`src/rtl/deco_pkg.sv`:
```
// Shared widths, field positions and types for the fetch/decode boundary.
// Field positions are the MSB of each slice; LSBs follow from the widths.
package deco_pkg;

   localparam int INSTR_W = 32;
   localparam int PC_W    = 32;
   localparam int OPC_W   = 5;
   localparam int REG_W   = 4;
   localparam int IMM_W   = 19;

   localparam int OPC_MSB = 31;
   localparam int RD_MSB  = 26;
   localparam int RS1_MSB = 22;
   localparam int RS2_MSB = 18;
   localparam int IMM_MSB = 18;

   typedef enum logic [1:0] {
      EMPTY = 2'd0,
      ONE   = 2'd1,
      TWO   = 2'd2
   } fdb_state_t;

   typedef struct packed {
      logic [PC_W-1:0]    pc;
      logic [INSTR_W-1:0] instr;
   } fdb_entry_t;

endpackage

```
`src/rtl/instr_field_split.sv`:
```
// Pure bit-slice split of a buffered entry into its decode fields.
// rs2 and imm overlap on purpose; the consumer selects by opcode.
module instr_field_split
   import deco_pkg::*;
(
   input  fdb_entry_t          entry,
   output logic [PC_W-1:0]     pc,
   output logic [OPC_W-1:0]    opcode,
   output logic [REG_W-1:0]    rd,
   output logic [REG_W-1:0]    rs1,
   output logic [REG_W-1:0]    rs2,
   output logic [IMM_W-1:0]    imm,
   output logic [INSTR_W-1:0]  instr
);

   assign pc     = entry.pc;
   assign instr  = entry.instr;
   assign opcode = entry.instr[OPC_MSB -: OPC_W];
   assign rd     = entry.instr[RD_MSB  -: REG_W];
   assign rs1    = entry.instr[RS1_MSB -: REG_W];
   assign rs2    = entry.instr[RS2_MSB -: REG_W];
   assign imm    = entry.instr[IMM_MSB -: IMM_W];

endmodule

```
`src/rtl/fetch_decode_buffer.sv`:
```
// Two-entry skid buffer between fetch and decode. Handshake flags are
// registered so in_ready never depends combinationally on out_ready.
module fetch_decode_buffer
   import deco_pkg::*;
(
   input  logic               clk,
   input  logic               rst,
   input  logic               flush,
   input  logic               in_valid,
   output logic               in_ready,
   input  logic [INSTR_W-1:0] in_instr,
   input  logic [PC_W-1:0]    in_pc,
   output logic               out_valid,
   input  logic               out_ready,
   output logic [PC_W-1:0]    out_pc,
   output logic [OPC_W-1:0]   out_opcode,
   output logic [REG_W-1:0]   out_rd,
   output logic [REG_W-1:0]   out_rs1,
   output logic [REG_W-1:0]   out_rs2,
   output logic [IMM_W-1:0]   out_imm,
   output logic [INSTR_W-1:0] out_instr
);

   fdb_state_t state_reg, state_next;
   fdb_entry_t head_reg, head_next;
   fdb_entry_t skid_reg, skid_next;
   fdb_entry_t in_entry;
   logic       in_ready_reg;
   logic       out_valid_reg;
   logic       accept;
   logic       pop;

   assign in_entry.pc    = in_pc;
   assign in_entry.instr = in_instr;

   assign accept = in_valid && in_ready_reg;
   assign pop    = out_valid_reg && out_ready;

   always_comb begin
      state_next = state_reg;
      head_next  = head_reg;
      skid_next  = skid_reg;
      case (state_reg)
         EMPTY: begin
            if (accept) begin
               head_next  = in_entry;
               state_next = ONE;
            end
         end
         ONE: begin
            if (accept && pop) begin
               head_next = in_entry;
            end else if (accept) begin
               skid_next  = in_entry;
               state_next = TWO;
            end else if (pop) begin
               state_next = EMPTY;
            end
         end
         TWO: begin
            // Skid drains into head; no accept is possible here.
            if (pop) begin
               head_next  = skid_reg;
               state_next = ONE;
            end
         end
         default: state_next = EMPTY;
      endcase
      if (flush) begin
         state_next = EMPTY;
         head_next  = head_reg;
         skid_next  = skid_reg;
      end
   end

   always_ff @(posedge clk or posedge rst) begin
      if (rst) begin
         state_reg     <= EMPTY;
         head_reg      <= '0;
         skid_reg      <= '0;
         in_ready_reg  <= 1'b1;
         out_valid_reg <= 1'b0;
      end else begin
         state_reg     <= state_next;
         head_reg      <= head_next;
         skid_reg      <= skid_next;
         in_ready_reg  <= (state_next != TWO);
         out_valid_reg <= (state_next != EMPTY);
      end
   end

   assign in_ready  = in_ready_reg;
   assign out_valid = out_valid_reg;

   instr_field_split u_split (
      .entry  (head_reg),
      .pc     (out_pc),
      .opcode (out_opcode),
      .rd     (out_rd),
      .rs1    (out_rs1),
      .rs2    (out_rs2),
      .imm    (out_imm),
      .instr  (out_instr)
   );

endmodule
```
`config.mk`:
```
export PLATFORM = ihp-sg13g2
export DESIGN_NAME = fetch_decode_buffer
export DESIGN_NICKNAME = d
export VERILOG_FILES = /design/src/rtl/deco_pkg.sv /design/src/rtl/instr_field_split.sv /design/src/rtl/fetch_decode_buffer.sv
export SDC_FILE = /design/constraint.sdc
export NUM_CORES = 1
export LEC_CHECK = 0
export BUFFER_PORTS_ARGS = -buffer_cell sg13g2_buf_2
export CORE_ASPECT_RATIO = 1.25
export CORE_MARGIN = 17
export CORE_UTILIZATION = 54
export DETAILED_ROUTE_END_ITERATION = 10
export MAX_ROUTING_LAYER = Metal4
export PLACE_DENSITY = 0.86
export SLEW_MARGIN = 20
export SYNTH_ARGS = -nofsm -noshare
export SYNTH_HDL_FRONTEND = slang
export SYNTH_SLANG_ARGS = --single-unit
export TNS_END_PERCENT = 100
```
`constraint.sdc`:
```
create_clock -name clk -period 3.4 [get_ports clk]
set_input_delay 0 -clock clk [delete_from_list [all_inputs] [get_ports clk]]
set_output_delay 0 -clock clk [all_outputs]
set_load 0.05 [all_outputs]
```
# After elaboration in Yosys (flattened, before gate mapping)
# Cells that the tools add are included.
# op_classes
n_reduce_logical	8
muxes	11
bitwise_logic	2
n_eq_ne	6
# ops
op	n
64-bit 2-to-1 mux	3
64-bit one-hot mux with 3 select lines	1
2-bit 2-to-1 mux	6
2-bit inequality test, second input constant	4
2-bit one-hot mux with 3 select lines	1
5-bit AND reduction	1
4-bit AND reduction	1
1-bit logical AND	3
3-bit nonzero test	1
2-bit by 1-bit equality test with 1-bit output, second input constant	1
2-bit equality test, second input constant	1
2-bit logical NOT	1
1-bit NOT	2
2-bit nonzero test	1
# word_totals
wordCells	34
ff_bits	132

# Longest topological paths before layout
# Gate-level depths: netlist of run 1.
# depth
ltp_word	7
depth_mapped	7
depth_no_buf	4

# Modules after synthesis
# Synthesis of run 1 repeated with hierarchy kept, for this count alone.
# hier_totals
hier_cells	468
hier_area_um2	11788.2
# by_module_without_submodules
mod	cells_per_inst	n_inst	area_each_um2
fetch_decode_buffer	368	1	11062.4
instr_field_split	100	1	725.8

# Least setup slack after synthesis of run 1
# OpenSTA, ideal clock, no wires.
# synth_timing
path_type	register to register
startpoint	register out_valid_reg (netlist: out_valid)
endpoint	register head_reg[15] (netlist name)
setup_ns	0.121
path_slack_ns	2.220
arrival_time_ns	1.059
required_ns	3.279
stages_incl_launch_ff	7
path_cell_list	dfrbpq_1 > nand2_1 > o21ai_1 > nand3b_1 > buf_8 > buf_16 > mux2_1
# synth_between
elab_chain_cells	4
elab_cells_between_ends	5
cone_classes	eq/ne (2); reduce/logical (3)
# synth_lines
element	line_no	source
from (decl)	fetch_decode_buffer.sv:29	logic out_valid_reg;
from (signal assigned)	fetch_decode_buffer.sv:88	out_valid_reg <= (state_next != EMPTY);
1-bit logical AND (*)	fetch_decode_buffer.sv:37	assign pop = out_valid_reg && out_ready;
1-bit logical AND	fetch_decode_buffer.sv:51	if (accept && pop) begin
2-bit inequality test (no source line)	--	
5-bit AND reduction (no source line) (*)	--	
to (signal assigned)	fetch_decode_buffer.sv:85	head_reg <= head_next;
to (decl)	fetch_decode_buffer.sv:25	fdb_entry_t head_reg, head_next;
# Mark *: on every way between the ends. The rest lies on a longest branch, timed or not.
# A chain may end at the register's enable or synchronous reset.

# Worst setup path in the final report of run 1
# layout_timing
startpoint	register state_reg[0]
endpoint	register head_reg[12] (netlist name)
# layout_between
elab_chain_cells	3
elab_cells_between_ends	9
cone_classes	eq/ne (5); mux (1); reduce/logical (3)
# layout_lines
element	line_no	source
from (decl)	fetch_decode_buffer.sv:24	fdb_state_t state_reg, state_next;
from (signal assigned)	fetch_decode_buffer.sv:84	state_reg <= state_next;
2-bit by 1-bit equality test with 1-bit output, or another cell as far along	fetch_decode_buffer.sv:43	case (state_reg)
2-bit inequality test (no source line) or 3-bit nonzero test (tied branches)	--	
5-bit AND reduction (no source line)	--	
# Several ways; a longest one is shown, not always the timed one.

==> summary.md, run 1 <==
| Metric | Value |
|---|---|
| Status | `complete, but fails checks` |
| Violated checks | `max-fanout violations` |
| Switching share of total power | `0.2584` |
| Cell with the most instances after synthesis | `mux2_1` |
| Setup Skew | `0.009954 ns` |
| Static Leak | `484.8 nW` |
| WP data required | `3.64 ns` |
| Fin. Hold Viols | `0` |
| Die X | `162.2 um` |
| Sequential share of the synthesized area | `0.5825` |
| Critical Path AT | `2.02 ns` |
| Slowest-stage cell, CP | `buf_1` |
| H-tree levels | `5` |
| Wirelength per Cell | `32.99 um` |
| Tap cells | `0` |
| Non-filler cells, final | `687` |
| Share of cells above drive strength 1 | `0.3290` |
| DR pass1 iterations | `4` |
| Total Routing Usage GR | `0.1356` |
| RD Place Congestion | `0.6765` |
| Pint | `4.804 mW` |
| Input/output buffers | `170` |
| Final wirelength | `22670 um` |
| Synth top area share | `0.5825` |
| Crit share post-route | `0.5248` |
| Top FF cell, synth | `dfrbpq_1` |
| CP Cell Sequence | `inv_1 > nand2_1 > buf_1 > buf_1 > buf_1 > buf_1 > mux2_1 > mux2_1` |
| DRT iter0 DRCs | `238` |
| Max-fanout violation count | `1` |
| DRC errors left | `0` |
| # setup viols final | `0` |
| Max incr delay on CP | `0.26 ns` |
| Maximum vdd ir drop | `6.045 mV` |
| Detail Placement HPWL | `14920 um` |
| Psw | `1.674 mW` |
| Sequential share of power | `0.471` |
| Max frequency | `560.4 MHz` |
| Syn Area/Cell | `27.48 sq um` |
| Max cap viols | `0` |
| Hold-fix buffers, CTS | `69` |
| Post-route setup slack | `1.616 ns` |
| Bufs on Longest Clock Path | `3` |
| Nets | `754` |
| Yosys reg bits | `132` |
| First-pass GRT wire length | `34140 um` |
| Num Clock Sinks | `132` |
| Top sig layer | `Metal4` |
| Cell taking the most area after synthesis | `dfrbpq_1` |
| Syn nets | `473` |
| Worst Hold Class | `in -> reg` |
| Placed cells | `565` |
| Ys Warns | `1` |
| Clock power share | `0.302` |
| Slew HR | `0.8332` |
| Endpoint type of the worst setup path | `register` |
| Row cnt | `41` |
| Clock Latency Late Sink | `0.37 ns` |
| Power Density | `440.2 mW/mm^2` |
| Die ar. | `0.03152 sq mm` |
| Post-CTS Setup Inserts | `0` |
| Global route total overflow | `0` |
| Post-synth top cells | `mux2_1 (188), dfrbpq_1 (132), buf_1 (38)` |
| Die H | `194.3 um` |
| DR WL Metal3 | `9044 um` |
| Pin count of the biggest net entering global routing | `17` |
| Metal4 WL | `249 um` |
| Most used cell along the critical path | `buf_1` |
| Vias per cell | `5.980` |
| Unrepaired setup endpoints after global routing | `no` |
| Tot Pwr | `6.479 mW` |
| DR vias | `4108` |
| Hold_ws | `0.1733 ns` |
| Final core utilization | `0.7438` |
| Top delay family on crit path | `buffers and inverters` |
| Metal2 WL | `13370 um` |
| Number of global-route vias before repair | `4572` |
| Yosys cell types | `22` |
| Root buffer cell | `buf_8` |
| Top post-synthesis cells by area | `dfrbpq_1 (58%), mux2_1 (31%), buf_16 (4.9%), buf_1 (2.5%), mux2_2 (0.72%)` |
| Critical Path Fanout Max | `8` |
| Area Overhead vs Synth | `32.59%` |
| Antenna diodes | `0` |
| Startpoint Class | `register` |
| Worst-Margin Slew | `0.4183 ns` |
| Top-Level Pins | `171` |
| Clock Pin Slew Worst Setup and Hold Paths | `0.03 ns` |
| Fin crit period | `1.784 ns` |
| Placed Area | `0.01207 sq mm` |
| Finished layout cell area | `0.01472 sq mm` |
| DRT antenna net count | `0` |
| Syn Std Cell Area | `0.01110 sq mm` |
| Worst Path Buf+Inv | `5` |
| CTS tree | `done` |
| CTS resizes | `0` |
| Initial antenna violation count | `0` |
| Place WS | `1.673 ns` |
| Fin. max-slew vios | `0` |
| Core Box Area | `0.01979 sq mm` |
| Cells after Synth | `404` |
| CTS Buf Count | `49` |
| Setup TNS Final | `0 ns` |
| Initial core utilization | `0.5610` |
| Power share of the combinational group | `0.226` |
| Worst Setup Path Type | `reg -> reg` |
## power by group through the flow
| stage | sequential, mW | clock, mW | combinational [mW] |
|---|---|---|---|
| 4_1_cts | 3.04 | 1.96 | 1.46 |
| 6_report | 3.05 | 1.96 | 1.47 |
| 3_5_place_dp | 3.05 | 0 | 1.40 |
| 5_1_grt | 3.09 | 2.04 | 1.53 |
| 3_3_place_gp | 3.03 | 0 | 1.38 |
| 2_1_floorplan | 3.38 | 0 | 0.715 |
## cell families after synthesis
family / count (synthesis) / share of synthesized area
simple gates: 11 / 0.009971
compound gates: 8 / 0.007515
mux: 192 / 0.3145
flops: 132 / 0.5825
buf+inv: 61 / 0.08549
## worst register-to-register path, stage by stage, from the launching register on
cell      delay [ns]
dfrbpq_1        0.21
inv_1           0.08
nand2_1         0.17
buf_1           0.19
buf_1           0.19
buf_1           0.19
buf_1           0.26
mux2_1          0.24
mux2_1          0.15
## per-layer routing
metal	GRT usage	vias up
Metal1	-	2077
Metal2	0.2687	1991
Metal3	0.1372	40
Metal4	0.0002941	0
Metal5	-	-
## cell usage in the layout (no fill, tap or decap), types with 2 or more instances in the layout
cell type	count
mux2_2	4
buf_2	170
nand2_1	3
buf_16	16
mux2_1	188
inv_1	7
buf_1	49
nand3_1	2
a21oi_1	2
dfrbpq_1	132
o21ai_1	3
dlygate4sd3_1	69
buf_8	33
## worst paths after layout
check / start / to / slack [ns] / cells after the start
setup / recovery: state_reg[0]$_DFF_PP0_ / head_reg[12]$_DFFE_PP0P_ / 1.62 / 8
hold / removal: flush / state_reg[0]$_DFF_PP0_ / 0.17 / 3
setup reg to reg: state_reg[0]$_DFF_PP0_ / head_reg[12]$_DFFE_PP0P_ / 1.62 / 8
hold reg to reg: head_reg[34]$_DFFE_PP0P_ / head_reg[34]$_DFFE_PP0P_ / 0.31 / 1
max in group asynchronous: rst / head_reg[61]$_DFFE_PP0P_ / 2.03 / 7
min in group asynchronous: rst / head_reg[20]$_DFFE_PP0P_ / 0.37 / 3
## area by class of cell
type,count,area [sq um]
clock buffers,49,1504
multi-input cells,211,3685
clock inverters,4,21.77
fillers,703,5069
repair buffers,288,3025
inverters,3,16.33
flip-flops and latches,132,6467
Note: power is estimated with default switching activity, not from simulation.
==> run 2, diff against run 1 <==
Settings changed: CORE_UTILIZATION 54 to 48, PLACE_DENSITY 0.86 to 0.81.
Clock period 3.4 ns to 1.54 ns, I/O delays scaled along.
==> summary.md, run 2 (synthesis gave the netlist of run 1 again) <==
| Metric | Value |
|---|---|
| Die X | `170.0 um` |
| Violated checks | `max-fanout violations` |
| DRT antenna net count | `0` |
| R2r setup slk | `0.25 ns` |
| Row cnt | `44` |
| H-tree levels | `5` |
| Num Clock Sinks | `132` |
| Worst Setup Path Type | `reg -> reg` |
| Worst-Margin Slew | `0.2541 ns` |
| Critical Path Fanout Max | `8` |
| DR pass1 iterations | `4` |
| First-pass GRT wire length | `33800 um` |
| CTS tree | `done` |
| Power Density | `959.6 mW/mm^2` |
| Share of cells above drive strength 1 | `0.3352` |
| Max incr delay on CP | `0.38 ns` |
| Maximum vdd ir drop | `8.880 mV` |
| Final wirelength | `22060 um` |
| Max cap viols | `0` |
| Area Overhead vs Synth | `33.83%` |
| Core Box Area | `0.02251 sq mm` |
| Top-Level Pins | `171` |
| Setup Skew | `0.007736 ns` |
| Startpoint Class | `register` |
| Worst hold path endpoint | `state_reg[0]$_DFF_PP0_` |
| Initial core utilization | `0.4931` |
| DR vias | `4105` |
| WP data required | `1.78 ns` |
| Setup TNS Final | `0 ns` |
| Die H | `204.0 um` |
| Post-route setup slack | `0.2479 ns` |
| # setup viols final | `0` |
| Endpoint type of the worst setup path | `register` |
| Pin count of the biggest net entering global routing | `17` |
| Most common cell after layout, fill and taps aside | `mux2_1` |
| Worst Hold Class | `in -> reg` |
| Min-delay src | `flush` |
| Crit share post-route | `0.8390` |
| CTS resizes | `0` |
| Bufs on Longest Clock Path | `3` |
| Root buffer cell | `buf_8` |
| R2R depth | `7` |
| Total Routing Usage GR | `0.1199` |
| Placed cells | `578` |
| Critical Path AT | `1.53 ns` |
| Tap cells | `0` |
| Fin crit period | `1.292 ns` |
| Antenna diodes | `0` |
| CTS Buf Count | `49` |
| Clock Latency Late Sink | `0.37 ns` |
| Fin. Hold Viols | `0` |
| Clock Pin Slew Worst Setup and Hold Paths | `0.02 ns` |
| Place WS | `0.2776 ns` |
| Fin. max-slew vios | `0` |
| Worst Hold Path Cells | `3` |
| Vias per cell | `5.856` |
| Max-fanout violation count | `1` |
| Unrepaired setup endpoints after global routing | `no` |
| Initial antenna violation count | `0` |
| FF-to-FF Start | `state_reg[0]$_DFF_PP0_` |
| Final core utilization | `0.6599` |
| Fillers | `926` |
| Post-CTS Setup Inserts | `0` |
| Input/output buffers | `170` |
| R2r endpoint | `out_valid$_DFF_PP0_` |
| Number of global-route vias before repair | `4603` |
| Global route total overflow | `0` |
| DRC errors left | `0` |
| RD Place Congestion | `0.6488` |
| Tot Pwr | `14.26 mW` |
| Non-filler cells, final | `701` |
| Max frequency | `773.9 MHz` |
| Slew HR | `0.8986` |
| Most frequent cells in the layout | `mux2_1 (188), buf_2 (176), dfrbpq_1 (132)` |
| Wirelength per Cell | `31.47 um` |
| Placed Area | `0.01219 sq mm` |
| Hold_ws | `0.1928 ns` |
| DRT iter0 DRCs | `189` |
| Finished layout cell area | `0.01486 sq mm` |
| Die ar. | `0.03469 sq mm` |
| Static Leak | `641.7 nW` |
| Slowest-stage cell, CP | `dlygate4sd3_1` |
| Status | `complete, but fails checks` |
| Detail Placement HPWL | `15540 um` |
| CP Cell Sequence | `inv_1 > nand2_1 > buf_4 > buf_1 > o21ai_1 > nor2b_1 > dlygate4sd3_1` |
| Nets | `768` |
| Hold-fix buffers, CTS | `70` |
[run 2: worst max path at each step]
stage	startpoint	to	slack, ns	depth (start not counted)
floorplan	rst	head_reg[0]$_DFFE_PP0P_	0.18	1
global placement	out_valid$_DFF_PP0_	head_reg[42]$_DFFE_PP0P_	0.35	6
finish	state_reg[0]$_DFF_PP0_	out_valid$_DFF_PP0_	0.25	7
global route	out_valid$_DFF_PP0_	head_reg[40]$_DFFE_PP0P_	0.12	6
detailed placement	out_valid$_DFF_PP0_	head_reg[48]$_DFFE_PP0P_	0.28	6
CTS	out_valid$_DFF_PP0_	head_reg[40]$_DFFE_PP0P_	0.25	6
[run 2: area by class of cell]
| class | instances | area [sq um] | area share |
|---|---|---|---|
| clock buffer | 49 | 1504 | 0.1012 |
| inverter | 3 | 18.14 | 0.001221 |
| sequential | 132 | 6467 | 0.4353 |
| clock inverter | 4 | 21.77 | 0.001466 |
| multi-input combinational | 211 | 3685 | 0.2480 |
| timing repair buffer | 302 | 3161 | 0.2128 |
[run 2: critical path, delay by kind of cell, from the launching register on]
kind	cells	cell delay (ns)
AOI/OAI and AO/OA	1	0.04
buffers and inverters	4	0.68
DFF	1	0.20
and+or+nand+nor	2	0.25
[run 2: routing by layer]
metal	GRT usage	routed length, um
Metal2	0.2349	12790
Metal4	0.002837	560
Metal3	0.1214	8707
Metal5	-	0
[run 2: report_power, final]
part	switching, mW	total [mW]	internal (mW)
Clock	1.23	4.31	3.08
Combinational	1.93	3.23	1.29
Sequential	0.469	6.72	6.25
